## config.mk

```make
export PLATFORM = ihp-sg13g2
export DESIGN_NAME = apc_lut_mult_seq
export DESIGN_NICKNAME = d
export VERILOG_FILES = /design/src/rtl/apc_lut_pkg.sv /design/src/rtl/apc_lut_regfile.sv /design/src/rtl/apc_lut_mult_seq.sv
export SDC_FILE = /design/constraint.sdc
export NUM_CORES = 1
export LEC_CHECK = 0
export BUFFER_PORTS_ARGS = -buffer_cell sg13g2_buf_4
export CORE_MARGIN = 20
export CORE_UTILIZATION = 55
export CTS_CLUSTER_DIAMETER = 80
export CTS_CLUSTER_SIZE = 7
export DETAILED_ROUTE_END_ITERATION = 7
export PLACE_DENSITY = 0.84
export SKIP_LAST_GASP = 1
export SYNTH_ARGS = -nofsm -noshare
export SYNTH_HDL_FRONTEND = slang
export SYNTH_HIERARCHICAL = 1
export SYNTH_SLANG_ARGS = --single-unit
```

## constraint.sdc

```tcl
create_clock -name clk -period 1.5 [get_ports clk]
set_clock_uncertainty 0.15 [all_clocks]
set_input_delay 0.225 -clock clk [delete_from_list [all_inputs] [get_ports clk]]
set_output_delay 0.225 -clock clk [all_outputs]
set_load 0.05 [all_outputs]
```

## src/rtl/apc_lut_pkg.sv

```systemverilog
// apc_lut_pkg: shared constants for the sequential APC product LUT.
// FSM state encodings and the table-depth helper used by apc_lut_mult_seq.
package apc_lut_pkg;

    // FSM states: table empty, table filling, table ready for lookups
    localparam logic [1:0] ST_EMPTY = 2'd0;
    localparam logic [1:0] ST_FILL  = 2'd1;
    localparam logic [1:0] ST_READY = 2'd2;

    // Number of table entries for a given address width
    function automatic int lut_depth(input int x_w);
        return (32'sd1 <<< x_w);
    endfunction

endpackage

```

## src/rtl/apc_lut_regfile.sv

```systemverilog
// apc_lut_regfile: DEPTH x DW product table, one synchronous write port and
// one combinational read port. Storage is not reset; its contents are only
// meaningful after a complete fill.
module apc_lut_regfile #(
    parameter int DEPTH = 16,
    parameter int AW    = 4,
    parameter int DW    = 9
) (
    input  logic          clk,
    input  logic          we,
    input  logic [AW-1:0] waddr,
    input  logic [DW-1:0] wdata,
    input  logic [AW-1:0] raddr,
    output logic [DW-1:0] rdata
);

    logic [DW-1:0] mem [DEPTH];

    // Table write during fill
    always_ff @(posedge clk) begin
        if (we) begin
            mem[waddr] <= wdata;
        end
    end

    assign rdata = mem[raddr];

endmodule

```

## src/rtl/apc_lut_mult_seq.sv

```systemverilog
// apc_lut_mult_seq: runtime-loadable APC product table with pipelined lookup.
// A coef_load captures coefficient a and fills entry k = k*a (entry 0 holds
// 2**X_W * a) by repeated addition, one entry per cycle. Lookups then pass
// through a 2-stage valid/ready pipeline (address register, then table read
// into the output register).
// Optional feature macro: APC_LUT_PARITY_EN adds an even-parity bit per
// entry and a parity_err output flagging a corrupted read.
module apc_lut_mult_seq
    import apc_lut_pkg::*;
#(
    parameter int A_W = 5,
    parameter int X_W = 4,
    parameter int P_W = A_W + X_W
) (
    input  logic           clk,
    input  logic           rst_n,
    input  logic           coef_load,
    input  logic [A_W-1:0] coef,
    output logic           busy,
    input  logic           in_valid,
    output logic           in_ready,
    input  logic [X_W-1:0] x_dash,
    output logic           out_valid,
    input  logic           out_ready,
    output logic [P_W-1:0] apc_prod
`ifdef APC_LUT_PARITY_EN
    ,
    output logic           parity_err
`endif
);

    localparam int DEPTH = lut_depth(X_W);
`ifdef APC_LUT_PARITY_EN
    localparam int RF_W = P_W + 1;

    // Even parity: stored bit makes the total number of ones even
    function automatic logic even_par(input logic [P_W-1:0] d);
        return ^d;
    endfunction
`else
    localparam int RF_W = P_W;
`endif

    logic [1:0]      state_r;
    logic [P_W-1:0]  coef_r;
    logic [P_W-1:0]  acc_r;
    logic [X_W-1:0]  cnt_r;
    logic            s1_valid_r;
    logic [X_W-1:0]  s1_x_r;

    logic            stall_s;
    logic            accept_s;
    logic            we_s;
    logic [RF_W-1:0] wdata_s;
    logic [RF_W-1:0] rdata_s;
    logic [P_W-1:0]  rd_prod_s;

    // Flow control: a stalled output freezes the whole pipeline, and a
    // coefficient reload blocks new requests in the same cycle
    always_comb begin
        stall_s  = out_valid & ~out_ready;
        in_ready = (state_r == ST_READY) & ~coef_load & ~stall_s;
        accept_s = in_valid & in_ready;
        we_s     = (state_r == ST_FILL);
    end

    // Table write data: running product, plus its parity bit when enabled
    always_comb begin
`ifdef APC_LUT_PARITY_EN
        wdata_s = {even_par(acc_r), acc_r};
`else
        wdata_s = acc_r;
`endif
        rd_prod_s = rdata_s[P_W-1:0];
    end

    apc_lut_regfile #(
        .DEPTH (DEPTH),
        .AW    (X_W),
        .DW    (RF_W)
    ) u_rf (
        .clk   (clk),
        .we    (we_s),
        .waddr (cnt_r),
        .wdata (wdata_s),
        .raddr (s1_x_r),
        .rdata (rdata_s)
    );

    // Fill FSM: cnt walks 1..DEPTH-1 then wraps to 0; acc always equals cnt*a
    // (DEPTH*a when cnt wraps to 0), so every fill cycle writes entry cnt = acc
    always_ff @(posedge clk or negedge rst_n) begin
        if (!rst_n) begin
            state_r <= ST_EMPTY;
            busy    <= 1'b0;
            coef_r  <= {P_W{1'b0}};
            acc_r   <= {P_W{1'b0}};
            cnt_r   <= {X_W{1'b0}};
        end else if (coef_load) begin
            state_r <= ST_FILL;
            busy    <= 1'b1;
            coef_r  <= P_W'(coef);
            acc_r   <= P_W'(coef);
            cnt_r   <= X_W'(1);
        end else begin
            case (state_r)
                ST_FILL: begin
                    acc_r <= acc_r + coef_r;
                    cnt_r <= cnt_r + X_W'(1);
                    if (cnt_r == {X_W{1'b0}}) begin
                        state_r <= ST_READY;
                        busy    <= 1'b0;
                    end
                end
                ST_EMPTY, ST_READY: begin
                    busy <= 1'b0;
                end
                default: begin
                    state_r <= ST_EMPTY;
                    busy    <= 1'b0;
                end
            endcase
        end
    end

    // Lookup pipeline: stage1 holds the address, stage2 the table product;
    // a reload flushes both so no product from the old table escapes
    always_ff @(posedge clk or negedge rst_n) begin
        if (!rst_n) begin
            s1_valid_r <= 1'b0;
            s1_x_r     <= {X_W{1'b0}};
            out_valid  <= 1'b0;
            apc_prod   <= {P_W{1'b0}};
`ifdef APC_LUT_PARITY_EN
            parity_err <= 1'b0;
`endif
        end else if (coef_load) begin
            s1_valid_r <= 1'b0;
            out_valid  <= 1'b0;
`ifdef APC_LUT_PARITY_EN
            parity_err <= 1'b0;
`endif
        end else if (!stall_s) begin
            s1_valid_r <= accept_s;
            s1_x_r     <= x_dash;
            out_valid  <= s1_valid_r;
            if (s1_valid_r) begin
                apc_prod <= rd_prod_s;
            end
`ifdef APC_LUT_PARITY_EN
            parity_err <= s1_valid_r & (even_par(rd_prod_s) != rdata_s[P_W]);
`endif
        end
    end

endmodule

```

; Word level (Yosys, flattened, before mapping)
; Memory sizes are Yosys's and may differ from the RTL's. A register that Yosys moved wholly into a read port is not among the register bits.
; Cells that the tools add are included.
[word_totals]
regBits = 27
ramBits = 144
input_bits = 14
output_inout_bits = 12
wordCells = 47
mem_count = 1
[memory_table]
columns = memory, words, width, rd, rd_clocked_by_memory_dff, write_ports, line
row1 = u_rf.mem, 16, 9, 1, 1, 1, apc_lut_regfile.sv:17  ; logic [DW-1:0] mem [DEPTH];
[classes]
n_addsub = 2
eq_ne = 5
muxes = 16
n_bitwise = 7
reduce_logical = 8
[op_table]
columns = op, count
row1 = 2-to-1 mux 9 bit, 2
row2 = adder 9 x 5 -> 9 bit, 1
row3 = 2-to-1 mux 1 bit, 9
row4 = 2-to-1 mux 4 bit, 2
row5 = adder 4 x 1 -> 4 bit (second input constant), 1
row6 = AND 1 bit, 4
row7 = logical NOT 4 bit, 1
row8 = 2-to-1 mux 2 bit, 2
row9 = inequality test 2 bit (second input constant), 2
row10 = one-hot mux 2 bit (2 select lines), 1
row11 = AND reduction 2 bit, 2
row12 = inequality test 3 bit (second input constant), 1
row13 = NOT 1 bit, 3
row14 = AND reduction 3 bit, 1
row15 = equality test 2 x 1 -> 1 bit (second input constant), 1
row16 = equality test 2 bit (second input constant), 1
row17 = logical NOT 2 bit, 1
row18 = nonzero test 2 bit, 1
row19 = OR reduction 2 bit, 1
row20 = logical NOT 1 bit, 1

; Logic depth before layout (Yosys ltp)
; Gate-level depths: netlist of the first run.
[depth]
depth_word = 7
mapped_depth = 7
ltp_nobuf = 5

; By module
; The synthesis of the first run kept the hierarchy.
[by_module_without_submodules]
columns = mod, n_inst, cells_per_inst, area_per_inst_um2
row1 = apc_lut_regfile, 1, 427, 12212.0
row2 = apc_lut_mult_seq, 1, 159, 3111.7

; Worst setup path before layout of the first run
; No wires, ideal clock.
[synth_timing]
kind = reg2reg
startpoint = register state_r[1]
endpoint = memory u_rf.mem[10][0]
arrival_time_ps = 1063
path_slack_ps = 163
path_stages_with_launch = 8
n_path_buf = 2
path_cell_list = dfrbpq_1 -> nand2b_1 -> buf_2 -> inv_1 -> nand3b_1 -> nor2_1 -> buf_8 -> mux2_2
[synth_between]
elab_chain_cells = 3
[synth_lines]
columns = element, line
row1 = from (decl), apc_lut_mult_seq.sv:44  ; logic [1:0] state_r;
row2 = from (signal assigned), apc_lut_mult_seq.sv:94  ; state_r <= ST_EMPTY;
row3 = from (signal assigned), apc_lut_mult_seq.sv:100  ; state_r <= ST_FILL;
row4 = from (signal assigned), apc_lut_mult_seq.sv:111  ; state_r <= ST_READY;
row5 = equality test 2 x 1 -> 1 bit, apc_lut_mult_seq.sv:64  ; we_s = (state_r == ST_FILL);
row6 = named net we_s, apc_lut_mult_seq.sv:53  ; logic we_s;
row7 = 2-to-1 mux 1 bit, apc_lut_regfile.sv:21  ; if (we) begin
row8 = 2-to-1 mux 1 bit (not written as such), apc_lut_regfile.sv:22  ; mem[waddr] <= wdata;
row9 = to (decl), apc_lut_regfile.sv:17
; The timed path passes the listed nets, and every way through them passes these cells.

; Worst setup path after layout of the first run
[layout_timing]
startpoint = register out_valid
endpoint = register apc_prod[5] (read register of u_rf.mem)
[layout_between]
elab_chain_cells = 3
[layout_lines]
columns = element, line
row1 = from (decl), apc_lut_mult_seq.sv:23  ; output logic out_valid,
row2 = from (signal assigned), apc_lut_mult_seq.sv:146  ; out_valid <= s1_valid_r;
row3 = AND 1 bit, apc_lut_mult_seq.sv:61  ; stall_s = out_valid & ~out_ready;
row4 = NOT 1 bit (no source line), -
row5 = AND reduction 3 bit (no source line), -
row6 = to (decl), apc_lut_mult_seq.sv:25  ; output logic [P_W-1:0] apc_prod
; No other way between the ends.
; A chain may end at the register's enable or synchronous reset.

==> metrics list, run 1 <==
- Result of the run: finished with violations
* Violated checks: fanout limit
- Total length of routed Metal3 wires: 10700 um
- Synth Register Bits: 180
- Hold WC Path Type: input pin to register
- Rows: 43
* Data arrival time of the worst path: 1.52 ns
* Period Utilization, post-route: 94.5%
* Number of endpoints with negative hold slack in the final report: 0
* Seq/Total Area, Yosys: 57.5%
- Before antenna repair, the detailed router went through 6 iterations.
* Post-layout net count: 855
- Fmax: 706 MHz
- At the worst endpoint, the required time is 1.60 ns.
* Initial Utilization: 56.6%
- The Yosys step of the flow raised 4 warnings.
* Overall die height: 207 um
* CP Class: register to register
- Final-layout worst hold slack: 0.0312 ns
- Remaining antenna violation count after routing: 0
* Kind of start point of the critical path: register
* Total power after layout: 16.2 mW
- Worst slew slack as a fraction of its limit: 88.6%
* Clock tree from TritonCTS: done
* Synth Cell Area: 15300 um2
- Number of top-level pins: 26
- Initial DRC count: 259
* Count of final max-slew check failures: 0
* Synth cell count leaders: sg13g2_dfrbpq_1 (180), sg13g2_mux2_1 (141), sg13g2_mux4_1 (38)
- Dividing the synthesized area by the synthesized cell count gives 26.2 um2.
- The congestion estimate from routability-driven global placement came to 0.494.
- Clock latency on the worst-skew pair, taken at its later pin, is 0.37 ns.
- Port buffering added 25 buffers.
- In the global route stage, overall resource usage came out at 8.42%.
* Transition time at the pin with the least slew margin: 0.286 ns
- P_leak: 685 nW
* Max rail drop VDD: 0.00993 V
- Clock sinks: 180
- Relative to the synthesized area, the layout overhead comes to 21.8%.
- Initial antenna violation count: 0
- STA classifies the critical path endpoint as a register.
- Wire length of the first global-routing pass: 40700 um
- Post-DP HPWL: 18500 um
- Die span in x: 207 um
- Die area: 42800 um2
* Post-placement setup slack: 0.0279 ns
- Setup repair after global routing could not meet its margin everywhere.
- Counting instances, the worst hold path has a depth of 4.
* Final setup viols: 0
- MaxCap Viol Count: 0
- H-tree depth: 5
* Buffers from clock root to sink, at most: 3
- Number of max-fanout violations in the final report: 1
* Post-synthesis instance total: 586
* Via count of the routed design: 5227
* Worst R2R Path Depth: 6
- Of the post-synthesis cell area, the dominant cell type holds 57.5%.
* Core Footprint: 27100 um2
* Library cells used by synthesis: 32
* Metal2 wire length: 15300 um
* Most used DFF post-synth: sg13g2_dfrbpq_1
- Remaining DRCs: 0
- Post-layout utilization of the core: 69.0%
- Vias in the first global route: 5645
* Maximum number of pins on one net before global-route repair: 17
- For this floorplan the total number of well-tap instances is 0.
- Ranking of synthesized cells by area: sg13g2_dfrbpq_1 (58%), sg13g2_mux2_1 (17%), sg13g2_mux4_1 (9.4%)
- Proportion of layout cells with a drive suffix above 1: 15.0%
- Total congestion overflow: 0
* Routed wire length per instance: 31.1 um
- sg13g2_dfrbpq_1 is the most common cell in the netlist.
- Clock tree synthesis selected as its root buffer the cell sg13g2_buf_8.
- Total CTS buffers: 49
- Clock-pin slew was measured on the worst setup and hold paths at 0.03 ns.
- Average vias per placed instance: 6.14
* Power density relative to cell area: 866 nW/um2
* CP max FO: 5
- Routed WL: 26500 um
- The worst path in the final design needs a cycle of 1.42 ns, including I/O delays and setup.
- Summed over all failing endpoints, the final setup total negative slack is 0 ns.
- The number of antenna diodes in the final layout is 0.
- Setup slack closes at 0.0827 ns.
- Cell type contributing the most total cell area after synthesis: sg13g2_dfrbpq_1
- Wire length on Metal4: 492 um
==> sequential cells by signal (all words and copies together) (netlist names), 2 cells and up <==
signal,count
coef_r,5
state_r,2
apc_prod,9
u_rf/mem,144
acc_r,9
cnt_r,4
s1_x_r,4
==> layout make-up <==
cell class | count | area [um2]
flip-flops and latches | 180 | 8820
fillers | 1078 | 8400
multi-input cells | 342 | 5790
clock buffers | 49 | 1500
repair buffers | 115 | 1390
tie cells | 144 | 1050
clock inverters | 12 | 65.3
inverters | 9 | 49.0
==> worst max-delay path: stages, from the launching register on <==
cell	delay, ns
sg13g2_dfrbpq_1	0.19
sg13g2_nand2b_1	0.07
sg13g2_nor2b_2	0.12
sg13g2_buf_1	0.16
sg13g2_and2_1	0.29
sg13g2_buf_8	0.15
sg13g2_mux2_1	0.16
==> per-stage QoR <==
step           instance area, um2  std cells
2_1_floorplan               16400        729
6_report                    18700        851
3_5_place_dp                16900        777
4_1_cts                     18700        851
3_3_place_gp                16900        777
5_1_grt                     18700        851
==> power by group <==
part,internal [mW],switching [mW]
Clock,3.19,1.54
Sequential,8.06,0.470
Combinational,1.63,1.29
==> final timing paths <==
path	start	end	slack, ns
max	out_valid	apc_prod[5]	0.08
min	out_ready	s1_valid_r	0.03
max reg2reg	out_valid	apc_prod[5]	0.08
min reg2reg	u_rf/mem[12][6]	u_rf/mem[12][6]	0.16
max in group asynchronous	rst_n	state_r[0]	0.46
min in group asynchronous	rst_n	coef_r[2]	0.30
==> per-layer routing <==
layer	GRT usage (%)	vias up	part of all wire, %
Metal4	0	0	1.9
Metal5	0	-	0
Metal2	22.5	2451	58
Metal3	12.3	89	40
Metal1	-	2687	-
==> cell usage in the layout (no fill, tap or decap) <==
cell type	instances
sg13g2_buf_1	47
sg13g2_nand4_1	1
sg13g2_xnor2_1	4
sg13g2_nor3_1	5
sg13g2_a21o_1	7
sg13g2_buf_4	28
sg13g2_nor4_1	1
sg13g2_inv_1	21
sg13g2_buf_8	46
sg13g2_a221oi_1	3
sg13g2_buf_2	14
sg13g2_mux2_1	141
sg13g2_nor2b_2	1
sg13g2_nor3_2	3
sg13g2_tiehi	144
sg13g2_a22oi_1	19
sg13g2_or3_2	1
sg13g2_dlygate4sd3_1	13
sg13g2_nand3_1	8
sg13g2_mux4_1	38
sg13g2_and2_1	6
sg13g2_or3_1	1
sg13g2_nand3b_1	4
sg13g2_nand2b_1	9
sg13g2_nor2b_1	3
sg13g2_mux2_2	18
sg13g2_xor2_1	4
sg13g2_o21ai_1	9
sg13g2_a21oi_1	7
sg13g2_nor4_2	1
sg13g2_nor2_1	19
sg13g2_or2_1	8
sg13g2_dfrbpq_1	180
sg13g2_nand2_1	21
sg13g2_buf_16	16
==> cell families (layout without fill, tap and decap cells) <==
kind of cell | after synthesis | in the layout | share of synthesized area [%]
multiplexers | 197 | 197 | 28.5
flip-flops | 180 | 180 | 57.5
AND/OR/NAND/NOR | 92 | 92 | 5.33
buffers and inverters | 63 | 185 | 4.68
AO/OA/AOI/OAI | 45 | 45 | 3.16
XOR/XNOR | 8 | 8 | 0.758
other | 1 | 144 | 0.0474
==> what timing repair did <==
item	4_1_cts	5_1_grt
hold endpoints to repair	21	0
endpoints found under the setup margin	1	10
gates resized for setup	0	4
hold buffers	13	0
setup buffers	1	0
Power figures use the tool's default switching activity.
==> run 2: changes to the inputs <==
--- a/config.mk
+++ b/config.mk
@@ -12,8 +12,8 @@
 export CTS_CLUSTER_SIZE = 7
 export DETAILED_ROUTE_END_ITERATION = 7
 export PLACE_DENSITY = 0.84
+export SKIP_CTS_REPAIR_TIMING = 1
 export SKIP_LAST_GASP = 1
 export SYNTH_ARGS = -nofsm -noshare
 export SYNTH_HDL_FRONTEND = slang
-export SYNTH_HIERARCHICAL = 1
 export SYNTH_SLANG_ARGS = --single-unit
==> metrics list, run 2 <==
* Result of the run: finished with violations (unchanged)
- Violated checks: fanout limit (unchanged).
- Synth cell count leaders: sg13g2_dfrbpq_1 (180), sg13g2_mux2_1 (151), sg13g2_mux4_1 (41) (was sg13g2_dfrbpq_1 (180), sg13g2_mux2_1 (141), sg13g2_mux4_1 (38)).
- The wire length of the first global-routing pass was 40200 um (was 40700 um).
* Overall die height: 207 um (about the same)
- The post-route minimum period is 1.46 ns (was 1.42 ns).
- The count of clock tree sinks came to 180 (unchanged).
- Number of tapcells: 0 (unchanged)
* Layout fillers: 1068 (was 1078)
- Core Footprint: 27000 um2 (was 27100 um2)
* Routed wire length per instance: 29.7 um (was 31.1 um)
- Count of final max-slew check failures: 0 (unchanged)
- Largest stage delay on the critical path: 0.20 ns (was 0.29 ns)
- Average vias per placed instance: 6.21 (was 6.14)
- The maximum count of clock buffers along a single path came to 3 (unchanged).
- Number of flip-flops in the largest register: 144 (unchanged)
- The type of element launching the critical path is a register (unchanged).
- The number of global-route vias before repair came to 5770 (was 5645).
* Proportion of layout cells with a drive suffix above 1: 12.1% (was 15.0%)
- The clock transition at the registers of the reported paths is 0.03 ns (about the same).
- The sum of net half-perimeters after detailed placement is 19100 um (was 18500 um).
- Largest registers in the final layout: u_rf.mem (144), acc_r (9), apc_prod (9) (was u_rf/mem (144), acc_r (9), apc_prod (9))
- The cell taking the most area after synthesis is sg13g2_dfrbpq_1 (unchanged).
- Cell with the largest stage delay on the worst path: sg13g2_dfrbpq_1 (was sg13g2_and2_1)
* Max rail drop VDD: 0.00764 V (was 0.00993 V)
- The proportion of synthesized chip area in sequential cells was 57.7% (was 57.5%).
- Global routing usage summed across all routing layers: 8.32% (was 8.42%)
- Ys Warns: 1 (was 4)
* Critical path capture point type: output port (was register)
- The die boundary width is 207 um (about the same).
- The initial standard-cell utilization of the core was 56.6% (about the same).
* Rows: 43 (unchanged)
- The worst hold path class is input pin to register (unchanged).
- Data arrival time of the worst path: 1.08 ns (was 1.52 ns)
* Remaining antenna violation count after routing: 0 (unchanged)
* Library cells used by synthesis: 26 (was 32)
* Clock tree from TritonCTS: done (unchanged)
- The post-synthesis to final-layout area growth came to 22.5% (was 21.8%).
* Number of max-fanout violations in the final report: 1 (unchanged)
* Number of top-level pins: 26 (unchanged)
- Avg Inst Size Synth: 25.2 um2 (was 26.2 um2)
* Initial DRC count: 289 (was 259)
* Sum of buffers and inverters on the critical path: 2 (unchanged)
- The leakage component of the power is 676 nW (was 685 nW).
- Buffers added on ports: 25 (unchanged)
- Area taken by multi-input logic gates: 5820 um2 (was 5790 um2)
- The most frequently used flop master after synthesis was sg13g2_dfrbpq_1 (unchanged).
- The kind of cell with the highest combined delay on the critical path is simple AND/OR/NAND/NOR gates (unchanged).
* Power density relative to cell area: 858 nW/um2 (was 866 nW/um2)
* Commonest non-fill, non-tap cell in the layout: sg13g2_dfrbpq_1 (unchanged)
- Synth Register Bits: 180 (unchanged)
* Period Utilization, post-route: 97.1% (was 94.5%)
* MaxCap Viol Count: 0 (unchanged)
- Fmax: 686 MHz (was 706 MHz)
- The area of the die was 42700 um2 (was 42800 um2).
* Remaining DRCs: 0 (unchanged)
- Via count of the routed design: 5461 (was 5227)
* Most frequent cells in the layout: sg13g2_dfrbpq_1 (180), sg13g2_mux2_1 (151), sg13g2_tiehi (144) (was sg13g2_dfrbpq_1 (180), sg13g2_tiehi (144), sg13g2_mux2_1 (141))
- H-tree depth: 5 (unchanged)
* Clock Root Buffer: sg13g2_buf_8 (unchanged)
- Worst slew slack as a fraction of its limit: 87.0% (was 88.6%)
- The initial antenna violation count is 0 (unchanged).
- Placer's final routability congestion estimate: 0.493 (was 0.494)
* Post-layout net count: 883 (was 855)
- The area taken by flip-flops and latches was 8820 um2 (unchanged).
* Biggest register: u_rf.mem (was u_rf/mem)
* Cell count after placement: 801 (was 777)
- Clk Latency, worst-skew pair: 0.37 ns (about the same)
- CP Class: register to output port (was register to register)
- Final-layout worst hold slack: 0.0243 ns (was 0.0312 ns)
* Routed WL: 26100 um (was 26500 um)
- The fraction of post-synthesis cell area in the top cell type by area is 57.7% (was 57.5%).
- Total CTS buffers: 49 (unchanged)
* Number of endpoints with negative hold slack in the final report: 0 (unchanged)
- Final setup viols: 0 (unchanged)
* Unrepaired setup endpoints after global routing: true (unchanged)
* CP max FO: 5 (unchanged)
- Series of cell instances along the critical path: nand2b_1, nor2b_2, buf_8, and2_2, buf_8 (was nand2b_1, nor2b_2, buf_1, and2_1, buf_8, mux2_1).
* Post-synthesis instance total: 606 (was 586)
- Most common cell on crit path: sg13g2_buf_8
- The most instantiated library cell after synthesis is sg13g2_dfrbpq_1 (unchanged).
- The required time at the endpoint of the critical path came to 1.12 ns (was 1.60 ns).
- Final non-filler cell total: 879 (was 851)
- The sum of overflow across all layers after global routing is 0 (unchanged).
* Ranking of synthesized cells by area: sg13g2_dfrbpq_1 (58%), sg13g2_mux2_1 (18%), sg13g2_mux4_1 (10%) (was sg13g2_dfrbpq_1 (58%), sg13g2_mux2_1 (17%), sg13g2_mux4_1 (9.4%))
- Pre-Repair DR Iteration Count: 5 (was 6)
* Number of diodes added for antenna fixing: 0 (unchanged)
- Maximum number of pins on one net before global-route repair: 17 (unchanged)
* Synth Cell Area: 15300 um2 (about the same)
- Transition time at the pin with the least slew margin: 0.325 ns (was 0.286 ns)
-- run 2: metal layers --
| layer | wire [um] | track usage (%) | vias to the layer above | share of wire (%) |
|---|---|---|---|---|
| Metal5 | 0 | 0 | - | 0 |
| Metal4 | 683 | 0 | 0 | 2.6 |
| Metal3 | 10800 | 12.6 | 118 | 41 |
| Metal2 | 14600 | 21.7 | 2606 | 56 |
| Metal1 | - | - | 2737 | - |
-- run 2: path summary, 6_finish.rpt --
check                                from             end  slack, ns  cells past startpoint
setup reg to reg                s1_x_r[1]     apc_prod[2]       0.08                      7
max in group asynchronous           rst_n        acc_r[4]       0.50                      4
hold reg to reg            u_rf.mem[2][6]  u_rf.mem[2][6]       0.14                      2
setup / recovery                out_valid        in_ready       0.04                      5
hold / removal                  out_ready       out_valid       0.02                      4
min in group asynchronous           rst_n        cnt_r[0]       0.28                      2
-- run 2: metrics by stage --
| step | total power, mW | setup WS (ns) | cell area (um2) | util (%) | setup TNS [ns] |
|---|---|---|---|---|---|
| after global placement | 11.1 | 0.131 | 16800 | 62.4 | 0 |
| final | 16.1 | 0.0432 | 18700 | 69.4 | 0 |
| after CTS | 16.0 | -0.132 | 18400 | 68.2 | -0.132 |
| after global routing | 16.6 | -0.0509 | 18700 | 69.4 | -0.0509 |
| after detailed placement | 11.3 | 0.0872 | 16800 | 62.4 | 0 |
| after floorplan | 10.6 | 0.214 | 16300 | - | 0 |
-- run 2: power breakdown --
| part | switching, mW | internal, mW |
|---|---|---|
| clock network | 1.54 | 3.19 |
| registers | 0.472 | 8.01 |
| logic | 1.27 | 1.58 |
-- run 2: area by class of cell --
cell class              count  share of cell area (%)
tie cells                 144                    5.58
clock inverters            12                   0.349
multi-input cells         359                    31.1
inverters                   9                   0.262
flip-flops and latches    180                    47.1
clock buffers              49                    8.03
repair buffers            126                    7.61
-- run 2: cells by family after synthesis --
family                 Yosys count  synth area share [%]
XOR/XNOR                         6                 0.570
buffers and inverters           66                  4.20
flip-flops                     180                  57.7
other                            1                0.0475
AND/OR/NAND/NOR                105                  5.73
multiplexers                   192                  28.2
AO/OA/AOI/OAI                   56                  3.59
-- run 2: tightest hold or removal path: stages --
cell and delay [ns]:
sg13g2_buf_4 0.06, sg13g2_nand2b_1 0.07, sg13g2_buf_1 0.08, sg13g2_a21oi_1 0.07
==> run 3: changes to the inputs <==
--- a/config.mk
+++ b/config.mk
@@ -11,6 +11,7 @@
 export CTS_CLUSTER_DIAMETER = 80
 export CTS_CLUSTER_SIZE = 7
 export DETAILED_ROUTE_END_ITERATION = 7
+export MAX_ROUTING_LAYER = Metal4
 export PLACE_DENSITY = 0.84
 export SKIP_CTS_REPAIR_TIMING = 1
 export SKIP_LAST_GASP = 1
==> metrics list, run 3 (synthesis results as in run 2) <==
* Global routing usage summed across all routing layers: 11.6% (was 8.32%)
- The floorplan core area is 27000 um2 (unchanged).
- The share of the clock period used by the worst path came to 96.6% (was 97.1%).
- Cell count after placement: 801 (unchanged)
- The number of detailed-route iterations in the first pass is 4 (was 5).
- Sum Neg Setup Slack: 0 ns (unchanged)
- The number of flip-flops in the largest register came to 144 (unchanged).
- Number of top-level pins: 26 (unchanged)
- The post-synthesis to final-layout area growth came to 22.5% (unchanged).
- The fill cell instance count of the final layout was 1068 (unchanged).
- Post-DP HPWL: 19100 um (unchanged)
* Area after DPL: 16800 um2 (unchanged)
- Maximum number of pins on one net before global-route repair: 17 (unchanged)
- Initial DRC count: 293 (was 289)
- Rows: 43 (unchanged)
- The clock transition at the registers of the reported paths is 0.03 ns (about the same).
- The maximum clock frequency is 690 MHz (was 686 MHz).
- The kind of critical path was register to output port (unchanged).
- Overall die height: 207 um (unchanged)
- Initial antenna violation count: 0 (unchanged)
- The share of layout cells above drive strength 1 is 12.1% (unchanged).
- Data arrival time of the worst path: 1.07 ns (was 1.08 ns)
* Vias in the first global route: 5792 (was 5770)
* Total congestion overflow: 0 (unchanged)
* Placer's final routability congestion estimate: 0.608 (was 0.493)
- Routed WL: 26100 um (about the same)
- Clock Root Buffer: sg13g2_buf_8 (unchanged)
* Number of max-fanout violations in the final report: 1 (unchanged)
* Hold WC Path Type: input pin to register (unchanged)
- The post-route minimum period came to 1.45 ns (was 1.46 ns).
* Critical path capture point type: output port (unchanged)
* GR Layer Usage Metal2: 21.9% (was 21.7%)
* Design Area, Final: 18700 um2 (unchanged)
* Post-placement setup slack: 0.0872 ns (unchanged)
* Power density relative to cell area: 858 nW/um2 (about the same)
- Clk Latency, worst-skew pair: 0.37 ns (about the same)
* Most congested layer reported by global routing: Metal2 (unchanged)
- Average vias per placed instance: 6.17 (was 6.21)
- Commonest non-fill, non-tap cell in the layout: sg13g2_dfrbpq_1 (unchanged)
* Transition time at the pin with the least slew margin: 0.311 ns (was 0.325 ns)
- Required time of the worst setup path: 1.12 ns (about the same)
- Number of endpoints with negative hold slack in the final report: 0 (unchanged)
- Worst slew slack as a fraction of its limit: 87.6% (was 87.0%)
* Number of diodes added for antenna fixing: 0 (unchanged)
- Final-layout worst hold slack: 0.0230 ns (was 0.0243 ns)
- Unrepaired setup endpoints after global routing: true (unchanged)
- Wire length of the first global-routing pass: 40400 um (was 40200 um)
- The count of clock tree sinks came to 180 (unchanged).
* Final setup viols: 0 (unchanged)
* Kind of start point of the critical path: register (unchanged)
- Violated checks: fanout limit (unchanged).
- The worst-path maximum fanout is 5 (unchanged).
- Final non-filler cell total: 879 (unchanged)
* Die area: 42700 um2 (unchanged)
- Biggest register: u_rf.mem (unchanged)
* Final worst setup slack: 0.0503 ns (was 0.0432 ns)
- The number of CTS-inserted buffers is 49 (unchanged).
- Post-layout net count: 883 (unchanged)
- P_leak: 676 nW (unchanged)
- Most frequent cells in the layout: sg13g2_dfrbpq_1 (180), sg13g2_mux2_1 (151), sg13g2_tiehi (144) (unchanged)
* Via count of the routed design: 5427 (was 5461)
- The number of nets with antenna violations after detailed routing is 0 (unchanged).
* Metal3 track demand over resource: 12.5% (was 12.6%)
* Remaining DRCs: 0 (unchanged)
- The number of port buffers is 25 (unchanged).
* Clock tree from TritonCTS: done (unchanged)
- The well tap count is 0 (unchanged).
- The worst voltage drop across the vdd grid is 0.00764 V (about the same).
* Initial Utilization: 56.6% (unchanged)
- The die boundary width was 207 um (unchanged).
- The max-capacitance violation count was 0 (unchanged).
* Routed wire length per instance: 29.7 um (about the same)
- Result of the run: finished with violations (unchanged)
* Largest registers in the final layout: u_rf.mem (144), acc_r (9), apc_prod (9) (unchanged)
* Global Route Metal4 Usage: 0% (unchanged)
* H-tree depth: 5 (unchanged)
- Count of final max-slew check failures: 0 (unchanged)
- The maximum count of clock buffers along a single path was 3 (unchanged).
## run 3: final timing paths
path,startpoint,endpoint,slack [ns],depth (start not counted)
max reg2reg,s1_x_r[1],apc_prod[2],0.08,7
max in group asynchronous,rst_n,acc_r[4],0.50,4
max,out_valid,in_ready,0.05,5
min reg2reg,u_rf.mem[2][3],u_rf.mem[2][3],0.14,2
min in group asynchronous,rst_n,cnt_r[0],0.28,2
min,out_ready,out_valid,0.02,4
## run 3: worst max-delay path, cell delays in order, from the launching register on
cell,delay [ns]
sg13g2_dfrbpq_1,0.20
sg13g2_nand2b_1,0.06
sg13g2_nor2b_2,0.14
sg13g2_buf_8,0.10
sg13g2_and2_2,0.11
sg13g2_buf_8,0.09
## run 3: routing by layer
layer / wire [um] / share of wire (%) / vias up
Metal5: 0 / 0 / -
Metal1: - / - / 2741
Metal3: 10800 / 41 / 122
Metal2: 14700 / 56 / 2564
Metal4: 701 / 2.7 / 0
## run 3: layout make-up
| type | count | area [um2] | share of cell area (%) |
|---|---|---|---|
| multi-input combinational | 359 | 5820 | 31.1 |
| clock buffer | 49 | 1500 | 8.03 |
| tie | 144 | 1050 | 5.58 |
| inverter | 9 | 49.0 | 0.262 |
| timing repair buffer | 126 | 1420 | 7.61 |
| clock inverter | 12 | 65.3 | 0.349 |
| sequential | 180 | 8820 | 47.1 |
## run 3: per-stage QoR
| step | util, % | power [mW] |
|---|---|---|
| final | 69.4 | 16.1 |
| after global routing | 69.4 | 16.6 |
| after CTS | 68.2 | 16.0 |
| after detailed placement | 62.4 | 11.3 |
| after global placement | 62.4 | 11.1 |
| after floorplan | - | 10.6 |
## run 3: power by group
group	internal, mW	switching (mW)	total (mW)
clock	3.19	1.54	4.72
sequential	8.01	0.476	8.48
combinational	1.58	1.27	2.86
total	12.8	3.29	16.1
